--- src/rtl/pe_issue_ctrl.sv ---
// pe_issue_ctrl: drives one mixed-radix butterfly PE and collects its U/V results.
// Tuples are issued with registered ctrl/valid/operands. A mode change first drains
// the PE pipeline. Every issued op owns a result FIFO slot (credit scheme), so the
// non-stallable PE can never overflow the FIFO even while results are backpressured.
//
// Handshake rule used on both streams: a transfer happens on a rising clk edge where
// valid and ready are both high. Valid must not depend on ready. A producer holding
// valid keeps its payload stable until the transfer.

package poly_arith_pkg;
    localparam int COEFF_WIDTH = 12;

    typedef enum logic [2:0] {
        PE_MODE_NTT    = 3'd0,
        PE_MODE_INTT   = 3'd1,
        PE_MODE_CWM    = 3'd2,
        PE_MODE_COMP   = 3'd3,
        PE_MODE_DECOMP = 3'd4,
        PE_MODE_ADDSUB = 3'd5
    } pe_mode_e;

    typedef enum logic [1:0] {
        ST_ISSUE  = 2'd0,
        ST_DRAIN  = 2'd1,
        ST_SWITCH = 2'd2
    } issue_state_e;
endpackage

module pe_issue_ctrl
    import poly_arith_pkg::*;
#(
    parameter int RES_DEPTH = 8,
    parameter int COEFF_W   = COEFF_WIDTH
) (
    input  logic               clk,
    input  logic               rst,
    // operand tuple stream
    input  logic               in_valid_i,
    output logic               in_ready_o,
    input  pe_mode_e           in_mode_i,
    input  logic [COEFF_W-1:0] in_a_i,
    input  logic [COEFF_W-1:0] in_b_i,
    input  logic [COEFF_W-1:0] in_w_i,
    input  logic [COEFF_W-1:0] in_tf_i,
    // PE issue side
    output pe_mode_e           pe_ctrl_o,
    output logic               pe_valid_o,
    output logic [COEFF_W-1:0] pe_a_o,
    output logic [COEFF_W-1:0] pe_b_o,
    output logic [COEFF_W-1:0] pe_w_o,
    output logic [COEFF_W-1:0] pe_tf_o,
    // PE result side
    input  logic               pe_valid_i,
    input  logic [COEFF_W-1:0] pe_u_i,
    input  logic [COEFF_W-1:0] pe_v_i,
    // result stream
    output logic               res_valid_o,
    input  logic               res_ready_i,
    output logic [COEFF_W-1:0] res_u_o,
    output logic [COEFF_W-1:0] res_v_o,
    // status
    output logic               busy_o,
    output logic               err_o,
    output issue_state_e       state_o
);

    localparam int CNT_W   = $clog2(RES_DEPTH + 1);
    localparam int PTR_W   = $clog2(RES_DEPTH);
    localparam int ENTRY_W = 2 * COEFF_W;
    localparam logic [CNT_W-1:0] DEPTH_C = CNT_W'(RES_DEPTH);
    localparam logic [CNT_W:0]   DEPTH_X = (CNT_W + 1)'(RES_DEPTH);

    issue_state_e       state_q, state_d;
    pe_mode_e           ctrl_q, ctrl_d;
    pe_mode_e           next_mode_q, next_mode_d;
    logic               pe_valid_q, pe_valid_d;
    logic [COEFF_W-1:0] a_q, a_d, b_q, b_d, w_q, w_d, tf_q, tf_d;
    logic [CNT_W-1:0]   inflight_q, inflight_d;
    logic [CNT_W-1:0]   fifo_cnt_q, fifo_cnt_d;
    logic [PTR_W-1:0]   wr_ptr_q, wr_ptr_d;
    logic [PTR_W-1:0]   rd_ptr_q, rd_ptr_d;
    logic               err_q, err_d;
    // Low during reset and for the first cycle after, so in_ready_o is 0 while in reset.
    logic               ready_en_q, ready_en_d;

    logic [ENTRY_W-1:0] fifo_mem [RES_DEPTH];
    logic [ENTRY_W-1:0] head;

    logic mode_match, credit_ok, in_ready, issue;
    logic pop, rsp_ok, fifo_full, push, err_hit;

    // Credits: in-flight ops plus buffered results never exceed the FIFO depth.
    // The pre-pop count is used, so a pop frees its credit one cycle later.
    assign mode_match = (in_mode_i == ctrl_q);
    assign credit_ok  = ({1'b0, inflight_q} + {1'b0, fifo_cnt_q}) < DEPTH_X;
    assign in_ready   = ready_en_q && (state_q == ST_ISSUE) && mode_match && credit_ok;
    assign issue      = in_valid_i && in_ready;

    // A PE response with nothing in flight, or one arriving at a full FIFO with no pop,
    // is a protocol error and is dropped.
    assign pop       = (fifo_cnt_q != '0) && res_ready_i;
    assign rsp_ok    = pe_valid_i && (inflight_q != '0);
    assign fifo_full = (fifo_cnt_q == DEPTH_C);
    assign push      = rsp_ok && (!fifo_full || pop);
    assign err_hit   = pe_valid_i && ((inflight_q == '0) || (fifo_full && !pop));

    assign head = fifo_mem[rd_ptr_q];

    // Next-state computation for the FSM, issue registers, counters and FIFO pointers.
    always_comb begin
        state_d     = state_q;
        ctrl_d      = ctrl_q;
        next_mode_d = next_mode_q;
        pe_valid_d  = issue;
        a_d         = a_q;
        b_d         = b_q;
        w_d         = w_q;
        tf_d        = tf_q;
        inflight_d  = inflight_q;
        fifo_cnt_d  = fifo_cnt_q;
        wr_ptr_d    = wr_ptr_q;
        rd_ptr_d    = rd_ptr_q;
        err_d       = err_q | err_hit;
        ready_en_d  = 1'b1;

        if (issue) begin
            a_d  = in_a_i;
            b_d  = in_b_i;
            w_d  = in_w_i;
            tf_d = in_tf_i;
        end

        case (state_q)
            ST_ISSUE: begin
                if (in_valid_i && !mode_match) begin
                    state_d = ST_DRAIN;
                end
            end
            ST_DRAIN: begin
                // Buffered results do not hold up the drain, only ops still in the PE.
                if (inflight_q == '0) begin
                    next_mode_d = in_mode_i;
                    state_d     = ST_SWITCH;
                end
            end
            ST_SWITCH: begin
                ctrl_d  = next_mode_q;
                state_d = ST_ISSUE;
            end
            default: begin
                state_d = ST_ISSUE;
            end
        endcase

        case ({issue, rsp_ok})
            2'b10:   inflight_d = inflight_q + CNT_W'(1);
            2'b01:   inflight_d = inflight_q - CNT_W'(1);
            default: inflight_d = inflight_q;
        endcase

        if (push) begin
            wr_ptr_d = wr_ptr_q + PTR_W'(1);
        end
        if (pop) begin
            rd_ptr_d = rd_ptr_q + PTR_W'(1);
        end
        case ({push, pop})
            2'b10:   fifo_cnt_d = fifo_cnt_q + CNT_W'(1);
            2'b01:   fifo_cnt_d = fifo_cnt_q - CNT_W'(1);
            default: fifo_cnt_d = fifo_cnt_q;
        endcase
    end

    // State register for the FSM and every control/issue flop; reset discards all work.
    always_ff @(posedge clk or negedge rst) begin
        if (!rst) begin
            state_q     <= ST_ISSUE;
            ctrl_q      <= PE_MODE_NTT;
            next_mode_q <= PE_MODE_NTT;
            pe_valid_q  <= 1'b0;
            a_q         <= '0;
            b_q         <= '0;
            w_q         <= '0;
            tf_q        <= '0;
            inflight_q  <= '0;
            fifo_cnt_q  <= '0;
            wr_ptr_q    <= '0;
            rd_ptr_q    <= '0;
            err_q       <= 1'b0;
            ready_en_q  <= 1'b0;
        end else begin
            state_q     <= state_d;
            ctrl_q      <= ctrl_d;
            next_mode_q <= next_mode_d;
            pe_valid_q  <= pe_valid_d;
            a_q         <= a_d;
            b_q         <= b_d;
            w_q         <= w_d;
            tf_q        <= tf_d;
            inflight_q  <= inflight_d;
            fifo_cnt_q  <= fifo_cnt_d;
            wr_ptr_q    <= wr_ptr_d;
            rd_ptr_q    <= rd_ptr_d;
            err_q       <= err_d;
            ready_en_q  <= ready_en_d;
        end
    end

    // Result storage; contents are only observable through a non-zero count.
    always_ff @(posedge clk) begin
        if (push) begin
            fifo_mem[wr_ptr_q] <= {pe_u_i, pe_v_i};
        end
    end

    assign in_ready_o  = in_ready;
    assign pe_ctrl_o   = ctrl_q;
    assign pe_valid_o  = pe_valid_q;
    assign pe_a_o      = a_q;
    assign pe_b_o      = b_q;
    assign pe_w_o      = w_q;
    assign pe_tf_o     = tf_q;
    assign res_valid_o = (fifo_cnt_q != '0);
    assign res_u_o     = res_valid_o ? head[ENTRY_W-1:COEFF_W] : '0;
    assign res_v_o     = res_valid_o ? head[COEFF_W-1:0] : '0;
    assign busy_o      = (inflight_q != '0) || (fifo_cnt_q != '0) || (state_q != ST_ISSUE);
    assign err_o       = err_q;
    assign state_o     = state_q;

endmodule

--- config.mk ---
export PLATFORM = ihp-sg13g2
export DESIGN_NAME = pe_issue_ctrl
export DESIGN_NICKNAME = d
export VERILOG_FILES = /design/src/rtl/pe_issue_ctrl.sv
export SDC_FILE = /design/constraint.sdc
export NUM_CORES = 1
export LEC_CHECK = 0
export BUFFER_PORTS_ARGS = -buffer_cell sg13g2_buf_2
export CAP_MARGIN = 5
export CORE_MARGIN = 25
export CORE_UTILIZATION = 35
export CTS_CLUSTER_SIZE = 5
export DETAILED_ROUTE_END_ITERATION = 8
export GPL_ROUTABILITY_DRIVEN = 0
export HOLD_SLACK_MARGIN = 0.06
export MAX_ROUTING_LAYER = Metal4
export PLACE_DENSITY = 0.56
export SYNTH_ARGS = -nofsm -noshare
export SYNTH_HDL_FRONTEND = slang
export SYNTH_SLANG_ARGS = --single-unit
--- constraint.sdc ---
create_clock -name clk -period 1.2 [get_ports clk]
set_clock_uncertainty 0.05 [all_clocks]
set_input_delay 0.06 -clock clk [delete_from_list [all_inputs] [get_ports clk]]
set_output_delay 0.06 -clock clk [all_outputs]
set_load 0.005 [all_outputs]
--- ihp-sg13g2_excerpts/config.mk ---
# From ihp-sg13g2/config.mk (excerpt)
# The design's config.mk overrides what is set with ?=.
export DONT_USE_CELLS += \
sg13g2_lgcp_1 \
sg13g2_sighold \
sg13g2_slgcp_1 \
sg13g2_dfrbp_2
export IO_PLACER_V ?= Metal2
export IO_PLACER_H ?= Metal3
export CORE_MARGIN ?= 17.5
export PLACE_DENSITY ?= 0.65
export MIN_ROUTING_LAYER    ?= Metal2
export MAX_ROUTING_LAYER    ?= Metal5
--- ihp-sg13g2_excerpts/tech.lef ---
# From ihp-sg13g2/lef/sg13g2_tech.lef (excerpt)
LAYER Metal2
  TYPE ROUTING ;
  DIRECTION VERTICAL ;
  PITCH 0.48 ;
  WIDTH 0.20 ;
END Metal2
LAYER Metal3
  TYPE ROUTING ;
  DIRECTION HORIZONTAL ;
  PITCH 0.42 ;
  WIDTH 0.20 ;
END Metal3
LAYER Metal4
  TYPE ROUTING ;
  DIRECTION VERTICAL ;
  PITCH 0.48 ;
  WIDTH 0.20 ;
END Metal4
LAYER Metal5
  TYPE ROUTING ;
  DIRECTION HORIZONTAL ;
  PITCH 0.42 ;
  WIDTH 0.20 ;
END Metal5
# From ihp-sg13g2/lef/sg13g2_stdcell.lef (excerpt)
SITE CoreSite
  CLASS CORE ;
  SIZE 0.48 BY 3.78 ;
END CoreSite
--- ihp-sg13g2_excerpts/setRC.tcl ---
# From ihp-sg13g2/setRC.tcl (excerpt)
# kohm/um and pF/um, for estimates until the routed wires are extracted.
set_layer_rc -layer Metal2 -resistance 2.53519E-03 -capacitance 1.69121E-04
set_layer_rc -layer Metal3 -resistance 1.54329E-03 -capacitance 1.82832E-04
set_layer_rc -layer Metal4 -resistance 6.31424E-04 -capacitance 1.66454E-04
set_layer_rc -layer Metal5 -resistance 6.84051E-04 -capacitance 8.57431E-05
set_wire_rc -signal -resistance 2.07259E-03 -capacitance 1.73072E-04
set_wire_rc -clock -resistance 2.48603E-03 -capacitance 1.44812E-04
--- ihp-sg13g2_excerpts/cells.lib ---
/* Excerpt of the cell library that the flow read, with its values unchanged. It holds, for a
   selection of cell families, the type with the most instances after synthesis of the first run. It
   also covers part of the worst setup path after layout of the first run. Some of that path's arcs
   have their delay table, with only the index points near the path's slews and loads. Of an arc's
   conditions, only those that set its delay on the path are kept. The other tables are samples, cut
   to their first index points. Other cells, attributes and tables are omitted. */
/* ihp-sg13g2/lib/sg13g2_stdcell_typ_1p20V_25C.lib */
library (sg13g2_stdcell_typ_1p20V_25C) {
  delay_model : table_lookup;
  capacitive_load_unit (1,pf);
  leakage_power_unit : "1pW";
  time_unit : "1ns";
  voltage_unit : "1V";
  nom_temperature : 25;
  nom_voltage : 1.2;
  operating_conditions (sg13g2_stdcell_typ_1p20V_25C) {
    process : 1;
    temperature : 25;
    voltage : 1.2;
  }
  lu_table_template (TIMING_DELAY_7x7ds1) {
    variable_1 : input_net_transition;
    variable_2 : total_output_net_capacitance;
  }
  power_lut_template (passive_POWER_7x1ds1) {
    variable_1 : input_transition_time;
  }
  cell (sg13g2_a21oi_1) {
    area : 9.072;
    cell_leakage_power : 114.477;
    pin (Y) {
      direction : "output";
      function : "!((A1*A2)+B1)";
    }
    pin (A1) {
      direction : "input";
      capacitance : 0.00301392;
    }
    pin (A2) {
      direction : "input";
      capacitance : 0.00304949;
    }
    pin (B1) {
      direction : "input";
      capacitance : 0.00287829;
    }
  }
  cell (sg13g2_a21oi_2) {
    area : 14.5152;
    pin (Y) {
      direction : "output";
      function : "!((A1*A2)+B1)";
      timing () {
        related_pin : "B1";
        timing_sense : negative_unate;
        timing_type : combinational;
        when : "(A1 * !A2)";
        cell_fall (TIMING_DELAY_7x7ds1) {
          index_1 ("0.0186, 0.0966");
          index_2 ("0.001, 0.0468, 0.078");
          values ( \
            "0.0200406, 0.0739098, 0.108519", \
            "0.0394624, 0.119988, 0.157618" \
          );
        }
      }
    }
    pin (A1) {
      direction : "input";
      capacitance : 0.00581304;
    }
    pin (A2) {
      direction : "input";
      capacitance : 0.00608028;
    }
    pin (B1) {
      direction : "input";
      capacitance : 0.00564011;
    }
  }
  cell (sg13g2_buf_1) {
    area : 7.2576;
    cell_leakage_power : 110.317;
    pin (X) {
      direction : "output";
      function : "A";
      timing () {
        related_pin : "A";
        timing_sense : positive_unate;
        timing_type : combinational;
        cell_rise (TIMING_DELAY_7x7ds1) {
          index_1 ("0.0186, 0.0966");
          index_2 ("0.001, 0.0234, 0.039");
          values ( \
            "0.0497009, 0.115315, 0.158891", \
            "0.0829743, 0.149228, 0.192875" \
          );
        }
      }
    }
    pin (A) {
      direction : "input";
      capacitance : 0.00226339;
    }
  }
  cell (sg13g2_buf_2) {
    area : 9.072;
    pin (X) {
      direction : "output";
      function : "A";
      timing () {
        related_pin : "A";
        timing_sense : positive_unate;
        timing_type : combinational;
        cell_rise (TIMING_DELAY_7x7ds1) {
          index_1 ("0.0966, 0.174");
          index_2 ("0.001, 0.0468");
          values ( \
            "0.0935084, 0.164723", \
            "0.117733, 0.190429" \
          );
        }
        cell_fall (TIMING_DELAY_7x7ds1) {
          index_1 ("0.0186, 0.0966");
          index_2 ("0.001, 0.0468");
          values ( \
            "0.0610477, 0.122568", \
            "0.0973287, 0.160149" \
          );
        }
      }
    }
    pin (A) {
      direction : "input";
      capacitance : 0.00261926;
    }
  }
  cell (sg13g2_dfrbpq_1) {
    area : 48.9888;
    cell_leakage_power : 510.516;
    pin (Q) {
      direction : "output";
      function : "IQ";
    }
    pin (CLK) {
      direction : "input";
      capacitance : 0.00276968;
      internal_power () {
        rise_power (passive_POWER_7x1ds1) {
          index_1 ("0.0186, 0.0966");
          values ( \
            "0.0110468, 0.0106605" \
          );
        }
      }
    }
    pin (D) {
      direction : "input";
      capacitance : 0.00141962;
    }
    pin (RESET_B) {
      direction : "input";
      capacitance : 0.00508666;
    }
    ff (IQ,IQN) {
      clear : "RESET_B'";
      clocked_on : "CLK";
      next_state : "D";
    }
  }
  cell (sg13g2_dfrbpq_2) {
    area : 50.8032;
    pin (Q) {
      direction : "output";
      function : "IQ";
      timing () {
        related_pin : "CLK";
        timing_sense : non_unate;
        timing_type : rising_edge;
        cell_fall (TIMING_DELAY_7x7ds1) {
          index_1 ("0.0186, 0.0966");
          index_2 ("0.001, 0.0468");
          values ( \
            "0.166796, 0.229169", \
            "0.204373, 0.266674" \
          );
        }
      }
    }
    pin (CLK) {
      direction : "input";
      capacitance : 0.00277906;
    }
    pin (D) {
      direction : "input";
      capacitance : 0.00142328;
    }
    pin (RESET_B) {
      direction : "input";
      capacitance : 0.00513072;
    }
    ff (IQ,IQN) {
      clear : "RESET_B'";
      clocked_on : "CLK";
      next_state : "D";
    }
  }
  cell (sg13g2_mux2_1) {
    area : 18.144;
    cell_leakage_power : 246.339;
    pin (X) {
      direction : "output";
      function : "(!S*A0)+(S*A1)";
    }
    pin (A0) {
      direction : "input";
      capacitance : 0.00278055;
    }
    pin (A1) {
      direction : "input";
      capacitance : 0.00288461;
    }
    pin (S) {
      direction : "input";
      capacitance : 0.00505031;
    }
  }
  cell (sg13g2_nand2_1) {
    area : 7.2576;
    cell_leakage_power : 81.2456;
    pin (Y) {
      direction : "output";
      function : "!(A*B)";
    }
    pin (A) {
      direction : "input";
      capacitance : 0.00288593;
    }
    pin (B) {
      direction : "input";
      capacitance : 0.00297812;
    }
  }
  cell (sg13g2_nor4_2) {
    area : 21.7728;
    pin (Y) {
      direction : "output";
      function : "!(A+B+C+D)";
      timing () {
        related_pin : "B";
        timing_sense : negative_unate;
        timing_type : combinational;
        cell_rise (TIMING_DELAY_7x7ds1) {
          index_1 ("0.0186, 0.0966");
          index_2 ("0.001, 0.0468, 0.078");
          values ( \
            "0.106402, 0.381209, 0.565723", \
            "0.131772, 0.407908, 0.592791" \
          );
        }
      }
    }
    pin (A) {
      direction : "input";
      capacitance : 0.00575888;
    }
    pin (B) {
      direction : "input";
      capacitance : 0.00571716;
    }
    pin (C) {
      direction : "input";
      capacitance : 0.00567206;
    }
    pin (D) {
      direction : "input";
      capacitance : 0.00553397;
    }
  }
}
### The excerpt's cells in the synthesized netlist of the first run

Cells by type
* dfrbpq_1: count 265, area 12982.0 µm²
* mux2_1: count 247, area 4481.6 µm²
* buf_1: count 42, area 304.8 µm²
* nand2_1: count 36, area 261.3 µm²
* a21oi_1: count 31, area 281.2 µm²
* buf_2: count 11, area 99.8 µm²
* nor4_2: count 2, area 43.5 µm²
* a21oi_2: count 1, area 14.5 µm²
* other types (29): count 196, area 3862.7 µm²
* all cells: count 831, area 22331.5 µm²

### Cell delays on the worst setup path of the routed design of the first run

Loads are pin plus wire capacitance. Wire resistance can move a delay away from a plain table lookup.

* path kind: flip-flop to output port
* launch clock arrival: 0.3182 ns

Arc by arc
* dfrbpq_2: timing arc CLK to Q, edges rise to fall, input wire delay 0.0000 ns, input transition 0.0229 ns, load capacitance 0.0206 pF, arc delay 0.1954 ns
* buf_8: timing arc A to X, edges fall to fall, input wire delay 0.0003 ns, input transition 0.0442 ns, load capacitance 0.0137 pF, arc delay 0.0797 ns
* nor4_2: timing arc B to Y, edges fall to rise, input wire delay 0.0002 ns, input transition 0.0215 ns, load capacitance 0.0113 pF, arc delay 0.1689 ns
* buf_2: timing arc A to X, edges rise to rise, input wire delay 0.0001 ns, input transition 0.1518 ns, load capacitance 0.0292 pF, arc delay 0.1550 ns
* buf_16: timing arc A to X, edges rise to rise, input wire delay 0.0004 ns, input transition 0.0716 ns, load capacitance 0.0945 pF, arc delay 0.0994 ns
* buf_1: timing arc A to X, edges rise to rise, input wire delay 0.0011 ns, input transition 0.0379 ns, load capacitance 0.0078 pF, arc delay 0.0779 ns
* a21oi_2: timing arc B1 to Y, edges rise to fall, input wire delay 0.0001 ns, input transition 0.0410 ns, load capacitance 0.0129 pF, arc delay 0.0416 ns
* buf_2: timing arc A to X, edges fall to fall, input wire delay 0.0003 ns, input transition 0.0583 ns, load capacitance 0.0094 pF, arc delay 0.0909 ns

* data arrival time: 1.2296 ns
* required time: 1.0900 ns
* setup slack: -0.1396 ns

==> results of run 1 <==
==> final cells by class <==
type	count	area (sq um)
flip-flops and latches	265	13000
tie cells	193	1401
multi-input cells	467	8230
inverters	8	47.17
repair buffers	417	6145
fillers	3331	31290
clock buffers	65	2752
==> per-layer routing <==
metal | wire length, um | share of wire
Metal5 | 0 | 0
Metal4 | 94 | 0.0021
Metal3 | 21330 | 0.49
Metal2 | 22550 | 0.51
==> critical path: cells and delay by family (launching register included) <==
family                 cells  cell delay, ns
buffers and inverters      5            0.51
AND/OR/NAND/NOR            1            0.17
flip-flops                 1            0.20
AO/OA/AOI/OAI              1            0.04
==> stage by stage <==
step                      TNS, ns  power [mW]  area (sq um)  hold WS [ns]  utilization
final                      -20.68       41.84         31580        0.1026       0.5023
after floorplan            -3.306       26.14         23920        0.1038            -
after global placement     -14.61       29.81         25960        0.2036       0.4130
after CTS                  -18.73       41.79         31130       0.07773       0.4952
after global routing       -41.79       43.67         31580        0.1075       0.5023
after detailed placement   -19.92       29.89         25960        0.2030       0.4130
==> Yosys cell counts, types with 4 or more instances <==
cell	number
buf_2	11
nor2b_1	5
nor3_1	5
xnor2_1	8
dfrbpq_1	265
and2_1	6
nor3_2	4
buf_8	18
o21ai_1	8
buf_1	42
nand3_1	5
buf_16	7
nand2_1	36
nand2b_1	26
a21oi_1	31
nor2_1	9
mux4_1	48
mux2_1	247
buf_4	12
inv_1	7
==> power by group through the flow <==
stage,Clock (mW),Combinational (mW),Sequential [mW]
after global routing,10.8,13.5,19.4
after CTS,10.5,12.3,19.1
after floorplan,0,7.57,18.6
after detailed placement,0,10.8,19.1
after global placement,0,10.7,19.1
final,10.3,12.5,19.0
==> what timing repair did <==
action	CTS	global route
resized for setup	122	40
pin swaps	43	23
setup buffers	20	14
hold buffers	78	0
endpoints found under the hold margin	257	0
endpoints found under the setup margin	274	275
==> logic make-up after synthesis <==
| kind of cell | Yosys count | share of synthesized area |
|---|---|---|
| flops | 265 | 0.5813 |
| compound gates | 46 | 0.01982 |
| buf+inv | 98 | 0.06118 |
| other cells | 1 | 0.0003250 |
| mux | 295 | 0.2826 |
| xor+xnor | 11 | 0.007150 |
| simple gates | 115 | 0.04761 |
==> sequential cells by signal, summed over array words and instances (netlist names) <==
signal and count:
ready_en_q 1, wr_ptr_q 3, pe_tf_o 12, pe_valid_o 1
inflight_q 4, rd_ptr_q 3, state_o 2, pe_ctrl_o 3
fifo_mem 192, err_o 1, next_mode_q 3, fifo_cnt_q 4
pe_w_o 12, pe_b_o 12, pe_a_o 12
==> final timing paths <==
| kind | from | endpoint | slack (ns) |
|---|---|---|---|
| worst min register to register | err_o$_DFF_PN0_ | err_o$_DFF_PN0_ | 0.23 |
| max in group asynchronous | rst | pe_a_o[1]$_DFFE_PN0P_ | 0.34 |
| worst max-delay path | fifo_cnt_q[1]$_DFFE_PN0P_ | res_v_o[4] | -0.14 |
| worst min-delay path | res_ready_i | err_o$_DFF_PN0_ | 0.10 |
| min in group asynchronous | rst | pe_ctrl_o[0]$_DFFE_PN0P_ | 0.30 |
| worst max register to register | fifo_cnt_q[3]$_DFFE_PN0P_ | pe_w_o[8]$_DFFE_PN0P_ | -0.12 |
==> results.sh, run 1 <==
export IMPL_status="complete, but fails checks"
export IMPL_violations="negative setup slack"
export IMPL_cts_inserted_buffers=62
export IMPL_dr_pass1_iters=6
export IMPL_dp_hpwl_mm=31.15
export IMPL_ff2ff_path_depth=9
export IMPL_syn_inst=831
export IMPL_fanout_violations=0
export IMPL_cts_sinks=265
export IMPL_via_count=7850
export IMPL_cts_tree="built"
export IMPL_die_height_um=302.6
export IMPL_dieArea_sq_um=91560
export IMPL_layout_nets=1494
export IMPL_arrival_ns=1.23
export IMPL_min_delay_path_depth=5
export IMPL_drt_first_iter_violations=302
export IMPL_fmax_mhz=746.5
export IMPL_final_cell_mix="dfrbpq_1 (255), mux2_1 (247), buf_2 (198), tiehi (193), buf_16 (90)"
export IMPL_clkPwrFrac=0.247
export IMPL_drtAntennaViolNets=0
export IMPL_syn_to_final_growth_pct=41.40
export IMPL_cp_slowest_cell="dfrbpq_2"
export IMPL_p_int_mw=32.89
export IMPL_switchingPower_mw=8.944
export IMPL_ys_types=37
export IMPL_maxSlewHeadroom=0.9074
export IMPL_combPwrFrac=0.298
export IMPL_worst_pin_slew_ns=0.2322
export IMPL_n_tap_cell=0
export IMPL_hp_class="primary input to register"
export IMPL_crit_chain="buf_8 -> nor4_2 -> buf_2 -> buf_16 -> buf_1 -> a21oi_2 -> buf_2"
export IMPL_vias_per_cell=5.548
export IMPL_crit_path_start_kind="register"
export IMPL_ys_ff_latch=265
export IMPL_antenna_found_initial=0
export IMPL_p_sw_frac=0.2138
export IMPL_place_ws_ns=-0.1216
export IMPL_initial_core_util=0.3552
export IMPL_fin_crit_ns=1.340
export IMPL_drive_gt1_frac=0.2989
export IMPL_globalRouteTotalUtil=0.08500
export IMPL_insertion_delay_ns=0.33
export IMPL_clk_pin_slew_ns=0.02
export IMPL_grt_max_degree=9
export IMPL_clock_tree_root_cell="buf_8"
export IMPL_path_class="register to primary output"
export IMPL_yosys_area_top_type_share=0.5813
export IMPL_leakagePower_nw=2270
export IMPL_grt_use_metal3=0.1098
export IMPL_ys_seq_area_frac=0.5813
export IMPL_critPathMaxStageDelay_ns=0.20
export IMPL_ys_warn_count=1
export IMPL_final_common_cell="dfrbpq_1"
export IMPL_floorplan_core_area_sq_um=62870
export IMPL_drv_cap=0
export IMPL_rsz0062_at_grt="yes"
export IMPL_seq_power_share=0.455
export IMPL_die_x_um=302.6
export IMPL_post_route_period_util=1.116
export IMPL_crit_required_ns=1.09
export IMPL_crit_path_end_kind="primary output"
export IMPL_yosys_area_top_type="dfrbpq_1"
export IMPL_place_inst=1241
export IMPL_drv_slew=0
export IMPL_drc=0
export IMPL_grt_overflow_total=0
export IMPL_fin_cells=1415
export IMPL_synthTopCellsByArea="dfrbpq_1 (58%), mux2_1 (20%), mux4_1 (8.2%), buf_8 (1.9%), buf_16 (1.4%)"
export IMPL_pin_count=162
export IMPL_antenna_cells=0
export IMPL_clockBufferDepth=3
export IMPL_worst_path_most_repeated_cell="buf_2"
export IMPL_grt_busiest_layer="Metal2"
export IMPL_core_rowCount=66
export IMPL_hold_violations=0
export IMPL_post_drt_wl_per_cell_um=31.07
export IMPL_metal2_usage=0.1387
export IMPL_grt_pass1_vias=8928
export IMPL_drt_total_wl_mm=43.97
export IMPL_crit_fanout=8
export IMPL_power_density_nw_per_um2=1325
export IMPL_avgSynthCellArea_sq_um=26.87
export IMPL_synth_flop_cell="dfrbpq_1"
export IMPL_htreeDepth=3
export IMPL_grt_util_metal4=0
export IMPL_grt_pass1_wl_mm=65.93
export IMPL_io_buffers=161
export IMPL_setup_slack_ns=-0.1395
export IMPL_mappedNetlistArea_sq_um=22330
export IMPL_setup_viol_count_final=266
export IMPL_ir_worst_vdd_mv=17.01
No activity file was read; power rests on OpenSTA's default activity.
==> run 2, diff against run 1 <==
Settings changed: BUFFER_PORTS_ARGS -buffer_cell sg13g2_buf_2 to not set, DONT_BUFFER_PORTS set to 1, PLACE_DENSITY 0.56 to 0.53.
==> results.sh, run 2 (synthesis gave the netlist of run 1 again) <==
export IMPL_crit_required_ns=1.37
export IMPL_crit_chain="buf_2 -> nor4_2 -> nor3_2 -> nand3_1 -> buf_2 -> buf_8 -> buf_16 -> mux2_1"
export IMPL_n_tap_cell=0
export IMPL_largest_register="fifo_mem"
export IMPL_post_drt_wl_per_cell_um=34.75
export IMPL_htreeDepth=3
export IMPL_final_cell_mix="dfrbpq_1 (255), mux2_1 (247), tiehi (193), buf_16 (94), dlygate4sd3_1 (78)"
export IMPL_drc=0
export IMPL_pin_count=162
export IMPL_grt_pass1_vias=8172
export IMPL_fanout_violations=0
export IMPL_dieArea_sq_um=91560
export IMPL_core_rowCount=66
export IMPL_insertion_delay_ns=0.34
export IMPL_crit_path_start_kind="register"
export IMPL_drv_cap=0
export IMPL_violations="negative hold slack, negative setup slack"
export IMPL_crit_fanout=7
export IMPL_crit_buf_inv=4
export IMPL_place_area_sq_um=24300
export IMPL_critPathMaxStageDelay_ns=0.22
export IMPL_syn_to_final_growth_pct=35.02
export IMPL_drtAntennaViolNets=0
export IMPL_fin_area_sq_um=30150
export IMPL_drt_total_wl_mm=43.30
export IMPL_place_inst=1068
export IMPL_die_height_um=302.6
export IMPL_clock_tree_root_cell="buf_8"
export IMPL_drv_slew=0
export IMPL_floorplan_core_area_sq_um=62870
export IMPL_power_density_nw_per_um2=1364
export IMPL_die_x_um=302.6
export IMPL_clk_pin_slew_ns=0.03
export IMPL_grt_overflow_total=0
export IMPL_worst_pin_slew_ns=0.2259
export IMPL_cts_hold_buffers=78
export IMPL_fmax_mhz=759.4
export IMPL_fin_cells=1246
export IMPL_worst_path_most_repeated_cell="buf_2"
export IMPL_antenna_found_initial=0
export IMPL_dr_pass1_iters=4
export IMPL_fin_crit_ns=1.317
export IMPL_layout_nets=1325
export IMPL_dp_hpwl_mm=29.92
export IMPL_io_buffers=0
export IMPL_critPathTopFamily="buffers and inverters"
export IMPL_via_count=7193
export IMPL_initial_core_util=0.3552
export IMPL_status="complete, but fails checks"
export IMPL_clockBufferDepth=3
export IMPL_rsz0062_at_grt="yes"
export IMPL_cp_slowest_cell="nor3_2"
export IMPL_hp_class="primary input to asynchronous set/reset pin"
export IMPL_largest_reg_flops=192
export IMPL_path_class="register to register"
export IMPL_cts_tree="built"
export IMPL_vias_per_cell=5.773
export IMPL_maxSlewHeadroom=0.9099
export IMPL_cts_sinks=265
export IMPL_hold_violations=73
export IMPL_cts_inserted_buffers=62
export IMPL_ir_worst_vdd_mv=20.24
export IMPL_post_route_period_util=1.097
export IMPL_grt_pass1_wl_mm=64.90
export IMPL_power_mw=41.12
export IMPL_setup_viol_count_final=256
export IMPL_whs_ns=-0.2214
export IMPL_globalRouteTotalUtil=0.08519
export IMPL_drt_first_iter_violations=288
export IMPL_setup_slack_ns=-0.1168
export IMPL_leakagePower_nw=2351
export IMPL_grt_max_degree=74
export IMPL_antenna_cells=0
export IMPL_final_common_cell="dfrbpq_1"
export IMPL_drive_gt1_frac=0.1926
export IMPL_crit_path_end_kind="register"
export IMPL_arrival_ns=1.49
==> run 2: changes by cell type in the layout (fill, tap and decap cells not counted), moves of 2 or more <==
cell	change
buf_2	-178
buf_1	+8
nand2_1	+7
nand2_2	-7
buf_4	-5
buf_16	+4
buf_8	+2
==> run 2: path summary, 6_finish.rpt <==
| check | start | to | slack (ns) | depth (start not counted) |
|---|---|---|---|---|
| max | inflight_q[0]$_DFFE_PN0P_ | fifo_mem[7][8]$_DFFE_PP_ | -0.12 | 8 |
| min | rst | pe_tf_o[9]$_DFFE_PN0P_ | -0.22 | 0 |
| max reg2reg | inflight_q[0]$_DFFE_PN0P_ | fifo_mem[7][8]$_DFFE_PP_ | -0.12 | 8 |
| min reg2reg | err_o$_DFF_PN0_ | err_o$_DFF_PN0_ | 0.26 | 1 |
| max in group asynchronous | rst | pe_a_o[9]$_DFFE_PN0P_ | 1.26 | 0 |
| min in group clk | in_tf_i[2] | pe_tf_o[2]$_DFFE_PN0P_ | 0.16 | 2 |
==> run 2: repair_timing <==
item                                    4_1_cts  5_1_grt
pin swaps                                    42       11
setup buffers                                31        8
gates resized for setup                     152       22
endpoints found under the setup margin      268      278
hold endpoints to repair                    333       73
==> run 2: report_power, final <==
group | switching (mW) | internal (mW)
clock | 3.16 | 7.26
sequential | 1.60 | 17.6
combinational | 4.02 | 7.44
==> run 2: routing by layer <==
layer	GRT usage	vias to the layer above	wire, um
Metal1	-	3877	-
Metal2	0.1374	3297	21700
Metal3	0.1114	19	21520
Metal4	0	0	76
Metal5	-	-	0
==> run 2: layout make-up <==
| type | count | area [sq um] |
|---|---|---|
| fillers | 3322 | 32720 |
| flip-flops and latches | 265 | 13000 |
| repair buffers | 248 | 4745 |
| tie cells | 193 | 1401 |
| inverters | 8 | 52.62 |
| clock buffers | 65 | 2752 |
| multi-input cells | 467 | 8201 |
==> run 2: stage by stage <==
stage	TNS, ns	util	setup slack, ns
after CTS	-14.01	0.4737	-0.1193
after floorplan	-3.306	-	-0.06004
after global routing	-41.42	0.4796	-0.2238
after detailed placement	-18.80	0.3865	-0.1854
after global placement	-18.86	0.3865	-0.1810
final	-16.77	0.4796	-0.1168
